### src/rtl/if_fetch_unit.sv
// Instruction-fetch stage: owns the PC, fetches 16-bit words over a req/ack
// handshake and presents them (with PC+2) to the IF/ID register.
module if_fetch_unit #(
  parameter logic [15:0] RESET_PC  = 16'h0000,
  parameter logic [15:0] NOP_INSTR = 16'hC000,
  parameter logic [15:0] PC_STEP   = 16'd2
) (
  input  logic        clk_i,
  input  logic        rst_i,
  input  logic        DHZ_i,
  input  logic        CHZ_i,
  input  logic [15:0] branch_target_i,
  output logic        imem_req_o,
  output logic [15:0] imem_addr_o,
  input  logic        imem_ack_i,
  input  logic [15:0] imem_rdata_i,
  output logic [15:0] Instruction_o,
  output logic [15:0] PCadder1_sum_o,
  output logic        fetch_valid_o
);

  typedef enum logic [1:0] {IDLE, FETCH, VALID} state_t;

  state_t      state;
  logic [15:0] pc;
  logic [15:0] ibuf;
  logic        req_q;
  logic        vld_q;
  logic [15:0] tgt;

  assign tgt = {branch_target_i[15:1], 1'b0};

  // ibuf doubles as the registered instruction output: it holds NOP_INSTR
  // whenever the stage is not VALID, so no output mux is needed.
  always_ff @(posedge clk_i or posedge rst_i) begin
    if (rst_i) begin
      state <= IDLE;
      pc    <= RESET_PC;
      ibuf  <= NOP_INSTR;
      req_q <= 1'b0;
      vld_q <= 1'b0;
    end else begin
      case (state)
        IDLE: begin
          state <= FETCH;
          req_q <= 1'b1;
          if (CHZ_i) pc <= tgt;
        end
        FETCH: begin
          // A redirect abandons the in-flight request, acked or not.
          if (CHZ_i) begin
            pc <= tgt;
          end else if (imem_ack_i) begin
            ibuf  <= imem_rdata_i;
            state <= VALID;
            req_q <= 1'b0;
            vld_q <= 1'b1;
          end
        end
        VALID: begin
          if (CHZ_i) begin
            ibuf  <= NOP_INSTR;
            pc    <= tgt;
            state <= FETCH;
            req_q <= 1'b1;
            vld_q <= 1'b0;
          end else if (!DHZ_i) begin
            ibuf  <= NOP_INSTR;
            pc    <= pc + PC_STEP;
            state <= FETCH;
            req_q <= 1'b1;
            vld_q <= 1'b0;
          end
        end
        default: begin
          state <= IDLE;
          ibuf  <= NOP_INSTR;
          req_q <= 1'b0;
          vld_q <= 1'b0;
        end
      endcase
    end
  end

  assign imem_req_o     = req_q;
  assign imem_addr_o    = pc;
  assign Instruction_o  = ibuf;
  assign fetch_valid_o  = vld_q;
  assign PCadder1_sum_o = pc + PC_STEP;

endmodule

### config.mk
export PLATFORM = ihp-sg13g2
export DESIGN_NAME = if_fetch_unit
export DESIGN_NICKNAME = d
export VERILOG_FILES = /design/src/rtl/if_fetch_unit.sv
export SDC_FILE = /design/constraint.sdc
export NUM_CORES = 1
export LEC_CHECK = 0
export ABC_CLOCK_PERIOD_IN_PS = 1050
export CAP_MARGIN = 20
export CELL_PAD_IN_SITES_DETAIL_PLACEMENT = 1
export CELL_PAD_IN_SITES_GLOBAL_PLACEMENT = 2
export CORE_ASPECT_RATIO = 0.8
export CORE_MARGIN = 17
export CORE_UTILIZATION = 34
export DETAILED_ROUTE_END_ITERATION = 16
export DONT_BUFFER_PORTS = 1
export GPL_ROUTABILITY_DRIVEN = 0
export GPL_TIMING_DRIVEN = 0
export PLACE_DENSITY_LB_ADDON = 0.1
export RECOVER_POWER = 50
export SLEW_MARGIN = 20
export SYNTH_ARGS = -nofsm -noshare
export SYNTH_HDL_FRONTEND = slang
export SYNTH_SLANG_ARGS = --single-unit
export TNS_END_PERCENT = 5
### constraint.sdc
create_clock -name clk_i -period 1.05 [get_ports clk_i]
set_input_delay 0.105 -clock clk_i [delete_from_list [all_inputs] [get_ports clk_i]]
set_output_delay 0.105 -clock clk_i [all_outputs]
set_load 0.03 [all_outputs]
## After elaboration in Yosys (flattened, before gate mapping)

Cells that the tools add are included.

- Register bits: 36

- Add/sub/neg operators: 1
- Equal/unequal tests: 6
- Muxes and demuxes: 24
- Bitwise operators: 1
- Reduce and logical (&&, ||, !) cells: 6

Operator list:

| cell | number |
|---|---|
| 2-to-1 mux 16 bit | 7 |
| one-hot mux 16 bit (3 select lines) | 1 |
| one-hot mux 16 bit (2 select lines) | 1 |
| adder 16 x 2 -> 16 bit, second input constant | 1 |
| 2-to-1 mux 1 bit | 8 |
| 2-to-1 mux 2 bit | 4 |
| one-hot mux 1 bit (3 select lines) | 2 |
| one-hot mux 2 bit (3 select lines) | 1 |
| AND reduction 3 bit | 2 |
| != test 2 bit, second input constant | 2 |
| AND reduction 4 bit | 1 |
| != test 3 bit, second input constant | 1 |
| equality test 2 x 1 -> 1 bit, second input constant | 1 |
| equality test 2 bit, second input constant | 1 |
| logical NOT 2 bit | 1 |
| != test 2 x 1 -> 1 bit, second input constant | 1 |
| nonzero test 2 bit | 1 |
| OR reduction 2 bit | 1 |
| inverter 1 bit | 1 |

## Logic depth before layout (Yosys ltp)

Gate-level depths: netlist of run 1.

- Depth in word-level cells: 4
- Depth in mapped cells: 7
- Gate-level depth less buffers: 4

## Least setup slack after synthesis of run 1

No wires, ideal clock.

- Path kind: reg2out
- From: register pc[1] (netlist: imem_addr_o[1])
- To: output PCadder1_sum_o[7]
- Arrival time: 1.084 ns
- Path slack: -0.139 ns
- Stages on the path, launching flop included: 7
- Path buffers: 3
- Path through: dfrbpq_1 > buf_8 > and4_1 > buf_8 > buf_8 > nand3_1 > xnor2_1

- Longest elaborated chain between the ends: 1

RTL lines:

| what | RTL line | RTL |
|---|---|---|
| start: declaration | 25 | `logic [15:0] pc;` |
| start signal: assignment | 47 | `if (CHZ_i) pc <= tgt;` |
| start signal: assignment | 52 | `pc <= tgt;` |
| start signal: assignment | 63 | `pc <= tgt;` |
| adder 16 x 2 -> 16 bit | 89 | `assign PCadder1_sum_o = pc + PC_STEP;` |
| end: declaration | 18 | `output logic [15:0] PCadder1_sum_o,` |

No other way between the ends.

## Worst setup path in the final report of run 1

Same ends and word-level chain as after synthesis.

==> summary.txt, run 1 <==
Outcome
  • Outcome: finished, violations left
  • Failing checks: setup timing

Detailed routing
  • Routed WL: 9790 µm
  • DRC violations left: 0
  • Iteration-0 DRC Markers: 52
  • Total number of vias: 1753
  • DRT antenna net count: 0
  • DR WL/cell: 36.8 µm
  • Vias per inst: 6.59
  • DRT Pass-1 Iters: 4

Power and ir drop
  • Leakage Power: 350 nW
  • Peak VDD IR: 6.03 mV
  • Pwr Total: 3.86 mW
  • Pwr/cell area: 879 nW/µm²

Floorplan
  • Tap cells: 0
  • I/O pins: 87
  • Initial Util: 35.8%
  • Row cnt: 23
  • Die height: 125 µm
  • Die width: 148 µm
  • Die area: 18500 µm²
  • Core area: 9850 µm²

STA
  • Final Hold Fails: 0
  • RSZ-0062 raised after global routing: true
  • Period minus WS final: 1.47 ns
  • Highest clock rate: 0.678 GHz
  • Hold_ws: 0.0364 ns
  • Actual slew at the worst max-slew pin: 0.340 ns
  • Pins over their fanout limit: 0
  • Final Cycle Share: 140%
  • Relative slew slack: 86.4%
  • Layout Skew: 0.00401 ns
  • Post-Route Setup TNS: -7.79 ns
  • # setup viols final: 37
  • Setup ws final: -0.424 ns
  • Fin. max-slew vios: 0

Yosys
  • Post-synth top area cell: dfrbpq_1
  • Synth unique cells: 28
  • Synth top area share: 47.2%
  • Ys Warns: 1
  • Post-synth top cells: 34 x dfrbpq_1, 22 x and2_1, 20 x a21o_1
  • Seq cells post-synth: 34
  • Largest family of logic cells by synthesized area: simple AND/OR/NAND/NOR gates
  • Mux cell area share after synthesis: 0.515%
  • Average cell area after synthesis: 16.5 µm²
  • Simple-Gate Fraction of Synth Area: 24.3%
  • Seq/Total Area, Yosys: 47.2%
  • Count leader, synth: dfrbpq_1
  • Most area-consuming cells after synthesis: dfrbpq_1 47%, a21o_1 7.2%, and2_1 5.7%, xnor2_1 4.5%, o21ai_1 4.4%
  • XOR/XNOR Fraction of Synth Area: 5.76%
  • Cells after synthesis: 214
  • Synth Flop Type: dfrbpq_1
  • Mapped cell area: 3530 µm²
  • Post-synthesis compound-gate area fraction: 15.2%

Critical path
  • Startpoint types: flip-flop
  • Crit-path max FO: 4
  • Worst R2R Path Depth: 9
  • Critical Path AT: 1.37 ns
  • Critical Path RT: 0.94 ns
  • Reg2Reg Setup Slack: -0.30 ns
  • Worst setup path endpoint: PCadder1_sum_o[7]
  • Crit path launch: imem_addr_o[1]$_DFFE_PP0P_
  • CP Capture Type: output port
  • Endpoint of the worst register-to-register path: imem_addr_o[13]$_DFFE_PP0P_
  • Crit Path Class: reg2out
  • Worst reg2reg path startpoint: imem_addr_o[1]$_DFFE_PP0P_

Min path
  • Hold crit path type: in2reg

Layout
  • N_diodes: 0
  • Nets: 299
  • Share of layout cells above drive strength 1: 19.2%
  • Area grow syn2layout: 24.4%
  • Layout Utilization: 44.5%

Clock tree
  • CTS buffer count: 9
  • Clock latency at the later pin of the worst-skew pair: 0.23 ns
  • CTS Sinks: 34
  • H-tree Lvls: 3
  • Root buf cell: buf_4
  • CTS tree: built
  • Deepest clock path buffer count: 2
  • Clk slew on worst S/H paths: 0.04 ns

Placed design
  • DPL Wire Length: 7560 µm
  • PortBufs: 0

Global routing
  • Gr ovfl total: 0
  • Initial antenna violation count: 0
  • Vias in the first global route: 1984
  • Pin count of the biggest net entering global routing: 9
  • All-Layer GR Usage: 7.51%
  • First-pass GRT wire length: 15100 µm

Job
  • Maxcap violations: 0
==> worst min-delay path by stage <==
stage          cells after the start                            end          startpoint  slack, ns
3_3_place_gp                       2           state[1]$_DFFE_PP0P_               DHZ_i       0.23
4_1_cts                            2     imem_addr_o[8]$_DFFE_PP0P_  branch_target_i[8]       0.02
2_1_floorplan                      2           state[1]$_DFFE_PP0P_               DHZ_i       0.22
5_1_grt                            2  Instruction_o[10]$_DFFE_PP0P_    imem_rdata_i[10]      0.007
3_5_place_dp                       2           state[1]$_DFFE_PP0P_               DHZ_i       0.23
6_report                           2     imem_addr_o[8]$_DFFE_PP0P_  branch_target_i[8]       0.04
==> cells by family (layout without fill, tap and decap cells) <==
| logic type | after synthesis | in the layout |
|---|---|---|
| AND/OR/NAND/NOR | 88 | 88 |
| other | 1 | 2 |
| AO/OA/AOI/OAI | 50 | 50 |
| multiplexers | 1 | 1 |
| flip-flops | 34 | 34 |
| XOR/XNOR | 14 | 14 |
| buffers and inverters | 26 | 77 |
==> per-layer routing <==
layer | share of wire [%] | global-route usage [%] | routed length (µm) | vias to the layer above
Metal5 | 0 | 0 | 0 | -
Metal4 | 1.5 | 0 | 147 | 0
Metal3 | 46 | 12.6 | 4530 | 22
Metal2 | 52 | 18.0 | 5120 | 856
Metal1 | - | - | - | 875
==> metrics by stage <==
stage	area (µm²)	setup WS (ns)	std cells
after floorplan	3550	-0.0738	215
after detailed placement	3680	-0.598	233
final	4390	-0.424	266
after global routing	4390	-0.542	266
after CTS	4370	-0.509	268
after global placement	3550	-0.240	215
==> layout make-up <==
class / count / area (µm²)
Buffer: 17 / 279
Clock buffer: 9 / 131
Fill cell: 676 / 5460
Sequential cell: 34 / 1680
Inverter: 9 / 49.0
Timing Repair Buffer: 36 / 572
Clock inverter: 6 / 32.7
Tie cell: 2 / 14.5
Multi-Input combinational cell: 153 / 1630
==> worst max-delay path, cell delays in order (launching register included) <==
cell	delay, ns
dfrbpq_2	0.24
buf_8	0.10
and4_1	0.16
buf_8	0.10
buf_16	0.07
buf_16	0.06
nand3_1	0.12
xnor2_1	0.29
==> cells in the final DEF, fill, tap and decap left out, types with 2 or more instances in the layout <==
master / synthesis / final
or4_1: 5 / 5
nor2_1: 4 / 4
a21o_1: 20 / 20
nor3_1: 5 / 4
and4_1: 2 / 2
buf_4: 1 / 11
o21ai_1: 17 / 17
nor2b_1: 2 / 2
tielo: 1 / 2
xnor2_1: 11 / 11
nand2_1: 10 / 9
and2_1: 22 / 22
dfrbpq_2: 0 / 10
nand3b_1: 3 / 3
nand2b_1: 4 / 4
dlygate4sd3_1: 0 / 3
nand4_1: 12 / 12
buf_8: 3 / 11
dfrbpq_1: 34 / 24
a22oi_1: 6 / 6
nand3_1: 15 / 15
and3_1: 2 / 2
buf_16: 0 / 6
buf_2: 5 / 9
buf_1: 8 / 22
xor2_1: 3 / 3
inv_1: 9 / 15
a21oi_1: 7 / 7
==> state kept, by name (all words and copies together), names as in the netlist <==
name           flops
Instruction_o     16
fetch_valid_o      1
imem_addr_o       15
imem_req_o         1
state              1
==> power by group <==
| group | internal, mW | switching, mW |
|---|---|---|
| registers | 2.03 | 0.354 |
| clock network | 0.331 | 0.332 |
| logic | 0.359 | 0.450 |
| total | 2.72 | 1.14 |
==> repair_timing <==
item                                    in CTS  in global routing
pin swaps                                   27                 15
cloned                                       0                  0
hold buffers                                 3                  0
setup buffers                               17                  3
hold endpoints to repair                     3                  0
endpoints found under the setup margin      45                 45
gates resized for setup                     41                 11
Power figures use the tool's default switching activity.
==> inputs of run 2 (changes only) <==
--- a/config.mk
+++ b/config.mk
@@ -16,7 +16,7 @@
 export DONT_BUFFER_PORTS = 1
 export GPL_ROUTABILITY_DRIVEN = 0
 export GPL_TIMING_DRIVEN = 0
-export PLACE_DENSITY_LB_ADDON = 0.1
+export PLACE_DENSITY = 0.83
 export RECOVER_POWER = 50
 export SLEW_MARGIN = 20
 export SYNTH_ARGS = -nofsm -noshare
==> run 2 against run 1 <==
  * The flow still finishes with violations (setup timing)
  * First-iteration DRC count grew 27%
  * Core utilization is essentially flat
  * Non-clock buffer count grew 1
  * Worst setup slack gained 0.0041 ns
  * Critical endpoint is now PCadder1_sum_o[15]
  * Largest power group unchanged
==> summary.txt, run 2 (synthesis results as in run 1) <==
STA
  • Relative slew slack: 86.2%
  • Final Cycle Share: 140%
  • Post-Route Setup TNS: -6.81 ns
  • Highest clock rate: 0.680 GHz
  • Fin. max-slew vios: 0
  • Actual slew at the worst max-slew pin: 0.347 ns
  • Final Hold Fails: 0
  • Setup ws final: -0.420 ns
  • Layout Skew: 0.00531 ns
  • RSZ-0062 raised after global routing: true
  • # setup viols final: 37
  • Pins over their fanout limit: 0
  • Period minus WS final: 1.47 ns

Power and ir drop
  • Sw frac: 29.3%
  • Leakage Power: 349 nW
  • Gate power share: 21.0%
  • Net switching power: 1.14 mW
  • Clk pwr share: 17.6%
  • Peak VDD IR: 5.16 mV
  • Int Power: 2.75 mW
  • Pwr/cell area: 886 nW/µm²
  • Reg power frac: 61.4%
  • Pwr Total: 3.89 mW

Floorplan
  • Row cnt: 23
  • Die area: 18500 µm²
  • Die width: 148 µm
  • Core area: 9850 µm²
  • Initial Util: 35.8%
  • Tap cells: 0
  • I/O pins: 87
  • Die height: 125 µm

Critical path
  • Critical Path RT: 0.94 ns
  • Cell Chain, Critical Path: buf_8 -> and4_1 -> buf_8 -> buf_1 -> nand4_1 -> xnor2_1
  • Slowest stage cell, crit path: xnor2_1
  • Critical Path AT: 1.37 ns
  • CP top delay family: XOR/XNOR gates
  • Crit-path max FO: 5
  • Most used cell, CP: buf_8
  • Startpoint types: flip-flop
  • Crit Path Class: reg2out
  • CP Capture Type: output port
  • Slowest stage delay, CP: 0.34 ns
  • CP bufs+invs: 3

Layout
  • Share of layout cells above drive strength 1: 21.6%
  • Nets: 300
  • Most frequent cells in the layout: 21 x dfrbpq_1, 21 x and2_1, 21 x buf_1
  • N_diodes: 0
  • Largest register FFs: 16
  • Layout Utilization: 44.6%
  • Non-Filler Cell Area, Final: 4390 µm²
  • Area grow syn2layout: 24.5%

Global routing
  • Pin count of the biggest net entering global routing: 9
  • Gr ovfl total: 0
  • Initial antenna violation count: 0
  • All-Layer GR Usage: 6.96%
  • First-pass GRT wire length: 14000 µm
  • Vias in the first global route: 1870

Placed design
  • Worst slack, placed: -0.576 ns
  • DP Area: 3680 µm²
  • DPL Wire Length: 7080 µm
  • PortBufs: 0

Detailed routing
  • DRT Pass-1 Iters: 4
  • Iteration-0 DRC Markers: 66
  • DRT antenna net count: 0
  • Total number of vias: 1743
  • DR WL/cell: 35.1 µm
  • Routed WL: 9420 µm
  • DRC violations left: 0
  • Vias per inst: 6.50

Clock tree
  • CTS buffer count: 9
  • Root buf cell: buf_4
  • Clock latency at the later pin of the worst-skew pair: 0.22 ns
  • CTS tree: built
  • H-tree Lvls: 3
  • CTS Sinks: 34
  • Deepest clock path buffer count: 2
  • Clk slew on worst S/H paths: 0.05 ns

Outcome
  • Failing checks: setup timing
  • Outcome: finished, violations left

Job
  • Maxcap violations: 0

Min path
  • Hold crit path type: in2reg
==> run 2: changes by cell type in the layout (fill, tap and decap cells not counted) <==
cell	before	now
and2_1	22	21
and2_2	0	1
buf_1	22	21
buf_2	9	13
buf_4	11	12
buf_8	11	9
dfrbpq_1	24	21
dfrbpq_2	10	13
==> run 2: power by group through the flow <==
stage | Clock (mW) | Sequential, mW | Combinational, mW
finish | 0.685 | 2.39 | 0.816
global route | 0.763 | 2.42 | 0.884
CTS | 0.702 | 2.39 | 0.815
detailed placement | 0 | 2.41 | 0.656
global placement | 0 | 2.40 | 0.614
floorplan | 0 | 2.34 | 0.525
==> run 2: layer usage <==
| metal | share of wire [%] | wire length, µm | track usage (%) |
|---|---|---|---|
| Metal2 | 57 | 5410 | 18.1 |
| Metal3 | 41 | 3860 | 10.6 |
| Metal4 | 1.5 | 137 | 0 |
| Metal5 | 0.011 | 1 | 0 |
==> run 2: path summary, 6_finish.rpt <==
| check | depth (start not counted) | slack, ns | startpoint | to |
|---|---|---|---|---|
| setup / recovery | 6 | -0.42 | imem_addr_o[1]$_DFFE_PP0P_ | PCadder1_sum_o[15] |
| hold / removal | 2 | 0.03 | imem_rdata_i[13] | Instruction_o[13]$_DFFE_PP0P_ |
| setup reg to reg | 10 | -0.36 | imem_addr_o[5]$_DFFE_PP0P_ | imem_addr_o[13]$_DFFE_PP0P_ |
| hold reg to reg | 1 | 0.32 | Instruction_o[14]$_DFFE_PP1P_ | Instruction_o[14]$_DFFE_PP1P_ |
| max in group asynchronous | 3 | 0.41 | rst_i | Instruction_o[14]$_DFFE_PP1P_ |
| min in group asynchronous | 2 | 0.20 | rst_i | fetch_valid_o$_DFFE_PP0P_ |
==> run 2: cell type report <==
cell class,count,area (µm²)
fill,671,5460
sequential,34,1690
multi-input combinational,153,1630
timing repair buffer,37,552
buffer,17,288
clock buffer,10,138
inverter,9,49.0
clock inverter,6,32.7
tie,2,14.5
==> run 2: repair_timing <==
action	in CTS	in global routing
setup endpoints to repair	45	40
setup buffers	16	1
hold buffers	2	1
hold endpoints to repair	2	1
resized for setup	39	20
pin swaps	24	16
gates cloned	0	0
==> run 2: stage by stage <==
stage | std cells | hold slack [ns]
global route | 268 | 0.00925
floorplan | 215 | 0.215
global placement | 215 | 0.223
CTS | 267 | 0.00678
detailed placement | 233 | 0.226
finish | 268 | 0.0323
==> inputs of run 3 (changes only) <==
--- a/config.mk
+++ b/config.mk
@@ -6,18 +6,18 @@
 export NUM_CORES = 1
 export LEC_CHECK = 0
 export ABC_CLOCK_PERIOD_IN_PS = 1050
+export BUFFER_PORTS_ARGS = -buffer_cell sg13g2_buf_2
 export CAP_MARGIN = 20
 export CELL_PAD_IN_SITES_DETAIL_PLACEMENT = 1
 export CELL_PAD_IN_SITES_GLOBAL_PLACEMENT = 2
 export CORE_ASPECT_RATIO = 0.8
 export CORE_MARGIN = 17
-export CORE_UTILIZATION = 34
+export CORE_UTILIZATION = 28
 export DETAILED_ROUTE_END_ITERATION = 16
-export DONT_BUFFER_PORTS = 1
 export GPL_ROUTABILITY_DRIVEN = 0
-export GPL_TIMING_DRIVEN = 0
-export PLACE_DENSITY = 0.83
+export PLACE_DENSITY = 0.85
 export RECOVER_POWER = 50
+export SETUP_SLACK_MARGIN = 0.4
 export SLEW_MARGIN = 20
 export SYNTH_ARGS = -nofsm -noshare
 export SYNTH_HDL_FRONTEND = slang
==> run 3 against run 2 <==
  * The flow still finishes with violations (setup timing)
  * Via count increased by 12%
  * Die area increased by 16%
  * Count of clock-buffer cells in the layout unchanged
  * Hold slack improved by 0.043 ns
  * Worst setup slack improved by 0.23 ns
  * Cell count increased by 32%
  * Total power increased by 12%
  * Final area increased by 23%
  * Flip-flop and latch count unchanged
  * Sequential power decreased by 11%
  * Fmax increased by 18%
  * Clock skew increased by 0.0019 ns
  * Critical endpoint is now PCadder1_sum_o[7]
  * Largest power group unchanged
==> summary.txt, run 3 (synthesis results as in run 1) <==
Min path
  • Hold crit path type: in2reg
  • Hold depth: 3

Critical path
  • Slowest stage cell, crit path: and4_2
  • Worst R2R Path Depth: 8
  • Crit-path max FO: 6
  • CP top delay family: simple AND/OR/NAND/NOR gates
  • Cell Chain, Critical Path: and4_2 -> buf_8 -> nand3_1 -> xnor2_1 -> buf_2
  • Startpoint types: flip-flop
  • CP bufs+invs: 2
  • Critical Path RT: 0.94 ns
  • Critical path depth: 5
  • Critical Path AT: 1.14 ns
  • Crit Path Class: reg2out
  • Slowest stage delay, CP: 0.24 ns
  • CP Capture Type: output port

Clock tree
  • Deepest clock path buffer count: 2
  • CTS buffer count: 9
  • # hold bufs at CTS: 0
  • CTS Sinks: 34
  • Clk slew on worst S/H paths: 0.04 ns
  • Root buf cell: buf_4
  • Clock latency at the later pin of the worst-skew pair: 0.23 ns
  • CTS tree: built
  • H-tree Lvls: 3

Power and ir drop
  • Pwr/cell area: 806 nW/µm²
  • Peak VDD IR: 9.59 mV
  • Leakage Power: 443 nW
  • Pwr Total: 4.34 mW

STA
  • Actual slew at the worst max-slew pin: 0.233 ns
  • Setup ws final: -0.195 ns
  • RSZ-0062 raised after global routing: true
  • Pins over their fanout limit: 0
  • Fin. max-slew vios: 0
  • # setup viols final: 18
  • Final Cycle Share: 119%
  • Relative slew slack: 90.7%
  • Period minus WS final: 1.24 ns
  • Layout Skew: 0.00717 ns
  • Highest clock rate: 0.803 GHz
  • Final Hold Fails: 0

Floorplan
  • Die area: 21400 µm²
  • I/O pins: 87
  • Die width: 159 µm
  • Row cnt: 26
  • Tap cells: 0
  • Core area: 12300 µm²
  • Die height: 134 µm
  • Initial Util: 28.7%

Placed design
  • DPL Wire Length: 7640 µm
  • PortBufs: 83
  • Cell Count Post-Placement: 329

Layout
  • Largest register FFs: 16
  • Share of layout cells above drive strength 1: 44.1%
  • Area grow syn2layout: 52.9%
  • N_diodes: 0
  • Fillers: 865
  • Finished Layout Cells: 354
  • Most common cell after layout, fill and taps aside: buf_2
  • Most frequent cells in the layout: 77 x buf_2, 30 x buf_8, 24 x buf_1
  • Nets: 386

Global routing
  • First-pass GRT wire length: 15400 µm
  • Initial antenna violation count: 0
  • All-Layer GR Usage: 6.43%
  • Gr ovfl total: 0
  • Pin count of the biggest net entering global routing: 9
  • Vias in the first global route: 2182

Detailed routing
  • Routed WL: 9800 µm
  • Iteration-0 DRC Markers: 120
  • Total number of vias: 1948
  • Metal4 WL: 36 µm
  • Metal3 Wirelength: 4340 µm
  • DRT antenna net count: 0
  • Routed Metal2 length: 5410 µm
  • DR WL/cell: 27.7 µm
  • Vias per inst: 5.50
  • DRT Pass-1 Iters: 4
  • DRC violations left: 0

Outcome
  • Outcome: finished, violations left
  • Failing checks: setup timing

Job
  • Maxcap violations: 0
run 3: final timing paths:
check / start / to / slack, ns
max in group asynchronous: rst_i / Instruction_o[2]$_DFFE_PP0P_ / 0.33
max reg2reg: imem_addr_o[3]$_DFFE_PP0P_ / imem_addr_o[7]$_DFFE_PP0P_ / -0.19
max: imem_addr_o[3]$_DFFE_PP0P_ / PCadder1_sum_o[7] / -0.19
min in group asynchronous: rst_i / Instruction_o[7]$_DFFE_PP0P_ / 0.18
min: imem_rdata_i[15] / Instruction_o[15]$_DFFE_PP1P_ / 0.08
min reg2reg: Instruction_o[9]$_DFFE_PP0P_ / Instruction_o[9]$_DFFE_PP0P_ / 0.33
run 3: metal layers:
layer   share of wire, %  vias up  global-route usage (%)
Metal1                 -     1057                       -
Metal2                55      876                    16.7
Metal3                44       13                    9.97
Metal4              0.37        2                       0
Metal5             0.041        -                       0
run 3: what timing repair did:
action | in CTS | in global routing
setup buffers | 8 | 1
resized for setup | 88 | 27
pin swaps | 38 | 24
setup endpoints to repair | 81 | 81
run 3: where the power goes:
group / switching [mW] / internal [mW]
registers: 0.0999 / 2.03
logic: 0.787 / 0.756
clock network: 0.324 / 0.341
total: 1.21 / 3.13
run 3: area by class of cell:
class                      count  area, µm²  share of cell area, %
timing repair buffer         140       1810                   33.6
inverter                       9       52.6                  0.976
multi-input combinational    153       1650                   30.6
tie                            2       14.5                  0.269
sequential                    34       1690                   31.4
clock buffer                  10        138                   2.56
clock inverter                 6       32.7                  0.606
run 3: stage by stage:
step | utilization (%) | cell area (µm²) | setup slack (ns) | setup TNS (ns) | hold slack [ns]
after detailed placement | 37.2 | 4570 | -0.0493 | -0.217 | 0.303
final | 43.9 | 5390 | -0.195 | -2.09 | 0.0752
after floorplan | - | 3550 | -0.0738 | -0.421 | 0.215
after global placement | 37.2 | 4570 | -0.0339 | -0.0728 | 0.297
after CTS | 43.4 | 5330 | -0.206 | -2.42 | 0.0596
after global routing | 43.9 | 5390 | -0.288 | -3.61 | 0.0599
run 3: worst register-to-register path, delay by kind of cell, from the launching register on:
family | cells | stage delay, ns
buf+inv | 4 | 0.37
compound gates | 2 | 0.19
simple gates | 2 | 0.37
flops | 1 | 0.19
